File: config.mk
export PLATFORM = asap7
export DESIGN_NAME = x2050pswfld
export DESIGN_NICKNAME = d
export VERILOG_FILES = /design/src/rtl/x2050pswfld.sv
export SDC_FILE = /design/constraint.sdc
export NUM_CORES = 1
export LEC_CHECK = 0
export ABC_AREA = 1
export ABC_CLOCK_PERIOD_IN_PS = 235
export BUFFER_PORTS_ARGS = -buffer_cell BUFx2_ASAP7_75t_R
export CAP_MARGIN = 20
export CELL_PAD_IN_SITES_DETAIL_PLACEMENT = 2
export CELL_PAD_IN_SITES_GLOBAL_PLACEMENT = 2
export CORE_MARGIN = 0.75
export CORE_UTILIZATION = 23
export CORNER = TC
export DETAILED_ROUTE_END_ITERATION = 10
export GPL_TIMING_DRIVEN = 0
export PLACE_DENSITY_LB_ADDON = 0.1
export SYNTH_ARGS = -nofsm -noshare
export SYNTH_HDL_FRONTEND = slang
export SYNTH_SLANG_ARGS = --single-unit
File: constraint.sdc
# times in ps, capacitances in fF
create_clock -name i_clk -period 235 [get_ports i_clk]
set_input_delay 47 -clock i_clk [delete_from_list [all_inputs] [get_ports i_clk]]
set_output_delay 47 -clock i_clk [all_outputs]
set_load 5 [all_outputs]
File: src/rtl/x2050pswfld.sv
// x2050pswfld: parametrised PSW field register with shadow copy, ROS ops and external set
module x2050pswfld #(
  parameter int WIDTH = 4,
  parameter int FIELD_POS = 12,
  parameter logic [WIDTH-1:0] RESET_VALUE = '0,
  parameter logic [5:0] SS_LOAD_A = 6'd55,
  parameter logic [5:0] SS_LOAD_B = 6'd56,
  parameter logic [5:0] SS_OR = 6'd57,
  parameter logic [5:0] SS_AND = 6'd58,
  parameter logic [5:0] SS_SWAP = 6'd59,
  parameter logic [5:0] SS_SAVE = 6'd60,
  parameter logic [5:0] SS_RESTORE = 6'd61
) (
  input  logic             i_clk,
  input  logic             i_reset,
  input  logic             i_ros_advance,
  input  logic [5:0]       i_ss,
  input  logic [31:0]      i_t_reg,
  input  logic [WIDTH-1:0] i_set,
  output logic [WIDTH-1:0] o_field,
  output logic [WIDTH-1:0] o_shadow,
  output logic             o_changed
);
  logic [WIDTH-1:0] field_q, field_d, shadow_q, shadow_d, slice, ros_r;
  logic ld, orm, anm, swp, sav, rst;
  assign slice = i_t_reg[31-FIELD_POS -: WIDTH];
  // Decode the ROS op in fixed priority and form next field/shadow; i_set is ORed in every clock
  always_comb begin
    ld = i_ros_advance && (i_ss == SS_LOAD_A || i_ss == SS_LOAD_B);
    orm = i_ros_advance && i_ss == SS_OR;
    anm = i_ros_advance && i_ss == SS_AND;
    swp = i_ros_advance && i_ss == SS_SWAP;
    sav = i_ros_advance && i_ss == SS_SAVE;
    rst = i_ros_advance && i_ss == SS_RESTORE;
    ros_r = ld ? slice : orm ? (field_q | slice) : anm ? (field_q & slice) : swp ? slice : sav ? field_q : rst ? shadow_q : field_q;
    shadow_d = (!ld && !orm && !anm && (swp || sav)) ? field_q : shadow_q;
    field_d = ros_r | i_set;
  end
  // Register field, shadow and the change flag; reset wins over any concurrent op
  always_ff @(posedge i_clk) begin
    if (i_reset) begin
      field_q <= RESET_VALUE;
      shadow_q <= RESET_VALUE;
      o_changed <= 1'b0;
    end else begin
      field_q <= field_d;
      shadow_q <= shadow_d;
      o_changed <= field_d != field_q;
    end
  end
  assign o_field = field_q;
  assign o_shadow = shadow_q;
endmodule

==> results.sh, run 1 <==
export IMPL_status="complete, no violations"
export IMPL_clkPwrFrac_pct=23.9
export IMPL_peakVddDrop_mv=0.877
export IMPL_post_dp_hpwl_um=270
export IMPL_finish_utilization_pct=34.6
export IMPL_timing_final_crit_share_pct=99.6
export IMPL_cts_tree="built"
export IMPL_avgViaCountPerCell=4.94
export IMPL_clk_pin_slew_ps=18
export IMPL_drtAntennaViolNets=0
export IMPL_yosysUniqueCellTypes=20
export IMPL_timing_rr_start="o_field[2]"
export IMPL_rows=27
export IMPL_gr_total_overflow=0
export IMPL_syn_to_final_growth_pct=43.3
export IMPL_place_area_um2=16.7
export IMPL_hp_class="primary input to flop"
export IMPL_ff2ff_path_depth=7
export IMPL_powerDensity_mw_per_mm2=7130
export IMPL_worst_slack_ps=1.04
export IMPL_power_mw=0.136
export IMPL_hold_viol=0
export IMPL_place_ws_ps=-61.3
export IMPL_yosys_warnings=1
export IMPL_skew_ps=2.04
export IMPL_netlist_area_um2=13.3
export IMPL_die_w_um=9.11
export IMPL_p_seq_share_pct=37.6
export IMPL_setup_violations_final=0
export IMPL_leakage_nw=17.0
export IMPL_end_kind="flop"
export IMPL_postSynthCellCount=122
export IMPL_ys_ff_latch=9
export IMPL_cp_required_ps=260
export IMPL_grt_use_total_pct=5.20
export IMPL_wl_per_cell_um=1.47
export IMPL_crit_type="primary input to flop"
export IMPL_synth_top_area_share_pct=19.7
export IMPL_rsz0062_at_grt="yes"
export IMPL_crit_path_end="o_changed"
export IMPL_final_layout_size_suffix_gt1_share_pct=42.9
export IMPL_period_minus_slack_ps=234
export IMPL_grt_max_degree=9
export IMPL_syn_area_per_cell_um2=0.109
export IMPL_rr_endpoint="o_changed"
export IMPL_ios=54
export IMPL_critPathLaunchType="primary input"
export IMPL_p_comb_share_pct=38.4
export IMPL_initial_utilization_pct=24.2
export IMPL_fin_tns_setup_ps=0
export IMPL_layout_commonest_cell="BUFx2"
export IMPL_num_antenna_cells=0
export IMPL_relSlewSlack_pct=79.7
export IMPL_clk_latency_ps=38
export IMPL_r2r_slack_ps=18
export IMPL_power_internal_mw=0.0888
export IMPL_timing_fmax_mhz=4270
export IMPL_crit_arrival_ps=259
export IMPL_synth_area_leaders="DFFHQNx1 20%, NOR2x1 12%, AOI21x1 11%, OAI21x1 11%, INVx1 7.2%"
export IMPL_fin_nets=209
export IMPL_post_route_drc_count=0
export IMPL_portBuffers=24
export IMPL_numCtsBuffers=3
export IMPL_grt_pass1_wl_um=525
export IMPL_final_cell_mix="23 x BUFx2, 20 x INVx1, 16 x NOR2x1"
export IMPL_ys_seq_area_share_pct=19.7
export IMPL_grt_pass1_vias=1218
export IMPL_synth_area_leader_cell="DFFHQNx1"
export IMPL_startpoint="i_ss[5]"
export IMPL_h_tree_depth=1
export IMPL_crit_fanout=7
export IMPL_switching_share_pct=34.6
export IMPL_dieArea_um2=82.9
export IMPL_design_area_um2=19.1
export IMPL_gp_congestion=0.515
export IMPL_clk_path_buf_depth=2
export IMPL_p_sw_mw=0.0471
export IMPL_die_height_um=9.11
export IMPL_clock_root_buffer="BUFx2"
export IMPL_coreArea_um2=55.1
export IMPL_dr_pass1_iters=2
export IMPL_tightest_slew_ps=65.0
export IMPL_clock_sinks=9
export IMPL_final_max_slew_viol_count=0
export IMPL_syn_nets=167
export IMPL_drt_iter0_drc=2
export IMPL_vias=1073
export IMPL_maxCapViolations=0
export IMPL_routed_wl_um=318
-- critical path, cell delays in order --
cell	delay (ps)
BUFx12f	13
AND2x4	20
NAND2x2	24
NOR2x2	29
BUFx3	25
AOI21x1	14
OAI21x1	15
AOI21x1	20
XOR2x2	26
NOR2x1	11
AOI21x1	12
-- cells by family after synthesis --
logic type | after synthesis | synth area share [%]
XOR/XNOR | 4 | 4.82
flip-flops | 9 | 19.7
AO/OA/AOI/OAI | 39 | 32.2
AND/OR/NAND/NOR | 44 | 33.8
buffers and inverters | 26 | 9.42
-- synth_stat cells --
master and number:
INVx3 1, NOR2x1 19, NAND3x1 5, AND2x4 1, NAND2x2 1, NOR2x2 3
OR3x1 1, AND3x1 6, INVx4 1, XOR2x2 4, OAI21x1 13, DFFHQNx1 9
AOI21x1 13, AND2x2 1, OA21x2 8, NAND2x1 7, INVx2 1, INVx1 22
BUFx2 1, AO21x1 5
-- flip-flops by register name, summed over array words and instances, names as in the netlist --
signal	flops
o_changed	1
o_shadow	4
o_field	4
-- power by group through the flow --
stage / Clock (mW) / Sequential (mW) / Combinational (mW)
CTS: 0.0331 / 0.0512 / 0.0513
floorplan: 0 / 0.0519 / 0.0338
global placement: 0 / 0.0527 / 0.0450
finish: 0.0326 / 0.0511 / 0.0522
global route: 0.0345 / 0.0514 / 0.0550
detailed placement: 0 / 0.0527 / 0.0456
-- area by class of cell --
class,count,area (µm²)
flip-flops and latches,9,2.62
repair buffers,37,3.41
clock buffers,4,0.292
multi-input cells,87,9.84
inverters,25,1.25
plain buffers,1,0.0729
well taps,54,1.57
fillers,364,36.0
-- metal layers --
layer | GRT usage, % | wire length [µm]
M2 | 10.7 | 128
M3 | 10.9 | 154
M4 | 1.18 | 15
M5 | 2.31 | 19
M6 | 0 | 0
M7 | 0 | 0
-- per-stage QoR --
stage	hold WS [ps]	cells
after floorplan	68.8	122
after global placement	72.1	200
after detailed placement	71.8	200
after CTS	28.0	216
after global routing	27.9	217
final	28.3	217
-- worst min-delay path by stage --
stage	slack [ps]	cells after the start	startpoint	endpoint
detailed placement	72	2	i_reset	o_changed
global route	28	2	i_reset	o_changed
floorplan	69	4	i_set[0]	o_field[0]
CTS	28	2	i_reset	o_changed
finish	28	2	i_reset	o_changed
global placement	72	2	i_reset	o_changed
-- timing repair --
action / 4_1_cts / 5_1_grt
setup buffers: 12 / 1
pin swaps: 18 / 11
gates resized for setup: 20 / 5
endpoints found under the setup margin: 1 / 1
hold buffers: 0 / 0
(Power assumes the default switching activity.)
==> inputs of run 2 (changes only) <==
--- a/config.mk
+++ b/config.mk
@@ -18,3 +18,3 @@
 export GPL_TIMING_DRIVEN = 0
-export PLACE_DENSITY_LB_ADDON = 0.1
+export PLACE_DENSITY_LB_ADDON = 0.15
 export SYNTH_ARGS = -nofsm -noshare
--- a/constraint.sdc
+++ b/constraint.sdc
@@ -4,2 +4,2 @@
 set_output_delay 47 -clock i_clk [all_outputs]
-set_load 5 [all_outputs]
+set_load 2 [all_outputs]
==> run 2 against run 1 <==
Sequential share of layout area up 0.28 points. Non-clock buffer count down 3. Die area unchanged. Clock power about the same. Register-to-register slack better by 4 ps. Core utilization down 0.69 points. Clock skew up 0.050 ps.
==> results.sh, run 2 (synthesis gave the netlist of run 1 again) <==
export IMPL_final_layout_size_suffix_gt1_share_pct=40.0
export IMPL_worstPathCellList="BUFx3 > AND2x4 > AND3x1 > OAI21x1 > BUFx3 > OAI21x1 > AOI21x1 > XOR2x2 > NOR2x1 > AOI21x1"
export IMPL_timing_fmax_mhz=4310
export IMPL_setup_violations_final=0
export IMPL_clk_pin_slew_ps=17
export IMPL_status="complete, no violations"
export IMPL_h_tree_depth=1
export IMPL_timing_final_crit_share_pct=98.6
export IMPL_leakage_nw=16.3
export IMPL_grt_max_degree=9
export IMPL_die_w_um=9.11
export IMPL_crit_type="primary input to flop"
export IMPL_grt_use_total_pct=4.94
export IMPL_holdWs_ps=28.0
export IMPL_period_minus_slack_ps=232
export IMPL_wl_per_cell_um=1.43
export IMPL_layout_commonest_cell="BUFx2"
export IMPL_post_dp_hpwl_um=265
export IMPL_gr_total_overflow=0
export IMPL_nFillCells=373
export IMPL_path_buf_inv=2
export IMPL_numCtsBuffers=3
export IMPL_hp_class="primary input to flop"
export IMPL_clk_path_buf_depth=2
export IMPL_gp_congestion=0.498
export IMPL_layoutNonFillerInstCount=214
export IMPL_dpl_cell_count=200
export IMPL_critPathLaunchType="primary input"
export IMPL_num_antenna_cells=0
export IMPL_final_cell_mix="23 x BUFx2, 20 x INVx1, 18 x NOR2x1, 13 x OAI21x1, 13 x AOI21x1"
export IMPL_critPathMaxStageDelay_ps=36
export IMPL_peakVddDrop_mv=1.04
export IMPL_grt_pass1_vias=1205
export IMPL_grt_pass1_wl_um=499
export IMPL_worst_slack_ps=3.19
export IMPL_post_route_drc_count=0
export IMPL_place_ws_ps=-59.7
export IMPL_hold_viol=0
export IMPL_clock_sinks=9
export IMPL_coreArea_um2=55.1
export IMPL_dr_pass1_iters=1
export IMPL_syn_to_final_growth_pct=40.4
export IMPL_relSlewSlack_pct=81.0
export IMPL_portBuffers=24
export IMPL_finish_utilization_pct=33.9
export IMPL_die_height_um=9.11
export IMPL_clock_root_buffer="BUFx2"
export IMPL_cp_top_family="compound AO/OA/AOI/OAI gates"
export IMPL_vias=1108
export IMPL_skew_ps=2.09
export IMPL_initial_utilization_pct=24.2
export IMPL_critical_path_slowest_cell="XOR2x2"
export IMPL_rows=27
export IMPL_drt_iter0_drc=0
export IMPL_crit_fanout=4
export IMPL_clk_latency_ps=38
export IMPL_cp_required_ps=261
export IMPL_maxCapViolations=0
export IMPL_fin_nets=206
export IMPL_drtAntennaViolNets=0
export IMPL_avgViaCountPerCell=5.18
export IMPL_rsz0062_at_grt="yes"
export IMPL_routed_wl_um=305
export IMPL_final_max_slew_viol_count=0
export IMPL_ios=54
export IMPL_end_kind="flop"
export IMPL_cts_tree="built"
export IMPL_tightest_slew_ps=60.8
export IMPL_crit_arrival_ps=257
export IMPL_powerDensity_mw_per_mm2=7100
export IMPL_dieArea_um2=82.9
## run 2: through the flow
step	total power, mW	TNS [ps]	cell area [µm²]
3_3_place_gp	0.0951	-85.4	16.7
5_1_grt	0.138	-3.81	18.7
3_5_place_dp	0.0957	-96.0	16.7
6_report	0.133	0	18.7
2_1_floorplan	0.0831	-15.4	13.4
4_1_cts	0.134	-0.165	18.4
## run 2: power by group
group	internal, mW	leakage, nW	switching (mW)
Combinational	0.0243	14.0	0.0248
Clock	0.0172	0.273	0.0151
Sequential	0.0475	2.02	0.00370
## run 2: worst register-to-register path: stages (launching register included)
cell      delay [ps]
DFFHQNx1          76
NOR2x1            25
AOI21x1           17
OAI21x1           16
AOI21x1           19
XOR2x2            26
NOR2x1            13
AOI21x1           12
## run 2: worst paths after layout
| kind | startpoint | end | slack [ps] | depth (start not counted) |
|---|---|---|---|---|
| max | i_ss[1] | o_changed | 3 | 10 |
| min | i_reset | o_changed | 28 | 2 |
| max reg2reg | o_field[0] | o_changed | 22 | 7 |
| min reg2reg | o_shadow[2] | o_shadow[2] | 78 | 2 |
## run 2: timing repair
| action | CTS | global route |
|---|---|---|
| endpoints found under the setup margin | 1 | 1 |
| pin swaps | 18 | 8 |
| setup buffers | 8 | 2 |
| hold buffers | 0 | 0 |
| cloned | 0 | 0 |
| gates resized for setup | 20 | 1 |
## run 2: layer usage
layer	vias up	GRT usage [%]	wire, µm	share of wire, %
M3	47	10.8	157	51
M4	21	1.39	18	5.9
M7	-	0	0	0
M2	573	9.69	115	38
M1	467	-	-	-
M5	0	1.83	14	4.6
M6	0	0	0	0
## run 2: layout make-up
cell class	count	area [µm²]	share of cell area [%]
plain buffers	1	0.0729	0.390
clock buffers	4	0.292	1.56
inverters	25	1.22	6.55
multi-input cells	87	9.61	51.4
flip-flops and latches	9	2.62	14.0
well taps	54	1.57	8.42
repair buffers	34	3.30	17.6
==> inputs of run 3 (changes only) <==
ABC_AREA = unset   (was 1)
CORE_UTILIZATION = 22   (was 23)
==> run 3 against run 2 <==
The flow now finishes with violations (setup timing). Critical path type unchanged. Highest routed layer unchanged. Sequential power fell by 4%. Design area fell by 11%. Critical path depth fell by 1.
==> results.sh, run 3 <==
export IMPL_drt_iter0_drc=18
export IMPL_synth_area_leaders="DFFHQNx1 23%, AO21x1 9.8%, OA211x2 8.0%, NAND2x1 6.8%, INVx1 5.3%"
export IMPL_syn_area_per_cell_um2=0.117
export IMPL_p_seq_share_pct=38.1
export IMPL_netlist_area_um2=11.7
export IMPL_final_max_slew_viol_count=0
export IMPL_status="finished, violations left"
export IMPL_cp_required_ps=269
export IMPL_layoutNonFillerInstCount=190
export IMPL_crit_type="primary input to flop"
export IMPL_timing_fmax_mhz=3790
export IMPL_fin_nets=184
export IMPL_critPathLaunchType="primary input"
export IMPL_crit_fanout=6
export IMPL_yosys_cell_count_top_type="INVx1"
export IMPL_coreArea_um2=50.8
export IMPL_postSynthCellCount=100
export IMPL_end_kind="flop"
export IMPL_p_sw_mw=0.0397
export IMPL_portBuffers=25
export IMPL_skew_ps=1.52
export IMPL_ys_top_cells_by_count="14 x INVx1, 13 x AO21x1, 9 x DFFHQNx1, 9 x NAND2x1, 8 x OA211x2"
export IMPL_wl_per_cell_um=1.70
export IMPL_holdWs_ps=20.2
export IMPL_grt_pass1_wl_um=528
export IMPL_place_ws_ps=-85.6
export IMPL_p_comb_share_pct=36.1
export IMPL_routed_wl_um=323
export IMPL_async_flop_share_pct=0
export IMPL_postCtsHoldBufs=0
export IMPL_relSlewSlack_pct=84.1
export IMPL_finish_utilization_pct=32.7
export IMPL_setup_violations_final=1
export IMPL_grt_pass1_vias=1110
export IMPL_hold_viol=0
export IMPL_dieArea_um2=77.1
export IMPL_clkPwrFrac_pct=25.8
export IMPL_dpl_cell_count=177
export IMPL_cts_tree="built"
export IMPL_timing_final_crit_share_pct=112
export IMPL_ys_seq_area_share_pct=22.5
export IMPL_avgViaCountPerCell=5.56
export IMPL_vias=1057
export IMPL_clock_root_buffer="BUFx2"
export IMPL_final_layout_size_suffix_gt1_share_pct=48.6
export IMPL_leakage_nw=14.4
export IMPL_rows=26
export IMPL_syn_nets=145
export IMPL_die_height_um=8.78
export IMPL_ys_flop_type="DFFHQNx1"
export IMPL_maxCapViolations=0
export IMPL_yosys_warnings=1
export IMPL_hp_class="primary input to flop"
export IMPL_fin_tns_setup_ps=-28.6
export IMPL_drtAntennaViolNets=0
export IMPL_power_mw=0.129
export IMPL_yosysUniqueCellTypes=25
export IMPL_worst_slack_ps=-28.6
export IMPL_numCtsBuffers=3
export IMPL_switching_share_pct=30.7
export IMPL_num_antenna_cells=0
export IMPL_design_area_um2=16.6
export IMPL_dr_pass1_iters=2
export IMPL_initial_utilization_pct=23.0
export IMPL_synth_top_area_share_pct=22.5
export IMPL_gr_total_overflow=0
export IMPL_tightest_slew_ps=50.9
export IMPL_grt_max_degree=11
export IMPL_place_area_um2=15.0
export IMPL_clock_sinks=9
export IMPL_post_dp_hpwl_um=259
export IMPL_clk_pin_slew_ps=19
export IMPL_synth_area_leader_cell="DFFHQNx1"
export IMPL_layout_commonest_cell="BUFx2"
export IMPL_rsz0062_at_grt="yes"
export IMPL_crit_arrival_ps=298
export IMPL_ys_ff_latch=9
export IMPL_die_w_um=8.78
export IMPL_violations="setup timing"
export IMPL_syn_to_final_growth_pct=42.5
export IMPL_final_cell_mix="25 x BUFx2, 13 x INVx1, 13 x AO21x1"
export IMPL_post_route_drc_count=0
export IMPL_clk_path_buf_depth=2
export IMPL_powerDensity_mw_per_mm2=7780
export IMPL_power_internal_mw=0.0896
export IMPL_period_minus_slack_ps=264
export IMPL_h_tree_depth=1
export IMPL_grt_use_total_pct=5.53
export IMPL_gp_congestion=0.506
export IMPL_clk_latency_ps=39
export IMPL_peakVddDrop_mv=1.54
export IMPL_ios=54
-- run 3: worst paths after layout --
check / cells after the start / from / to / slack (ps)
max reg2reg: 7 / o_field[3] / o_changed / -23
min reg2reg: 3 / o_shadow[3] / o_shadow[3] / 101
min: 2 / i_reset / o_field[1] / 20
max: 9 / i_ss[3] / o_changed / -29
-- run 3: cells by family (layout without fill, tap and decap cells) --
group	Yosys count	count (layout)	synth area share [%]
and+or+nand+nor	32	32	26.9
AOI/OAI and AO/OA	38	38	37.4
xor gates and xnor gates	2	2	2.75
DFF	9	9	22.5
buffers and inverters	19	57	10.5
-- run 3: final cells by class --
type | count | area [µm²]
Fill cell | 336 | 34.2
Multi-Input combinational cell | 72 | 7.81
Timing Repair Buffer | 34 | 3.13
Sequential cell | 9 | 2.62
Tap cell | 52 | 1.52
Inverter | 16 | 0.744
Buffer | 3 | 0.496
Clock buffer | 4 | 0.292
-- run 3: power groups by stage --
stage / clock, mW / sequential, mW / combinational [mW]
2_1_floorplan: 0 / 0.0504 / 0.0281
3_3_place_gp: 0 / 0.0508 / 0.0400
3_5_place_dp: 0 / 0.0508 / 0.0403
4_1_cts: 0.0340 / 0.0492 / 0.0433
5_1_grt: 0.0358 / 0.0494 / 0.0494
6_report: 0.0334 / 0.0492 / 0.0467
-- run 3: repair_timing --
item                       CTS  global route
pin swaps                    8             6
gates resized for setup     13             2
setup buffers                3             6
setup endpoints to repair    1             1
-- run 3: per-layer routing --
layer / GRT usage (%) / vias to the layer above / wire [µm]
M1: - / 440 / -
M2: 12.4 / 568 / 138
M3: 10.9 / 35 / 155
M4: 1.93 / 14 / 20
M5: 1.47 / 0 / 10
M6: 0 / 0 / 0
M7: 0 / - / 0
-- run 3: worst max-delay path, cell delays in order --
cell and delay, ps:
BUFx12f 12, AND4x2 45, BUFx6f 24, AND4x1 32, AOI221x1 14, OA211x2 40
OR3x1 29, AO22x2 28, OA31x2 24
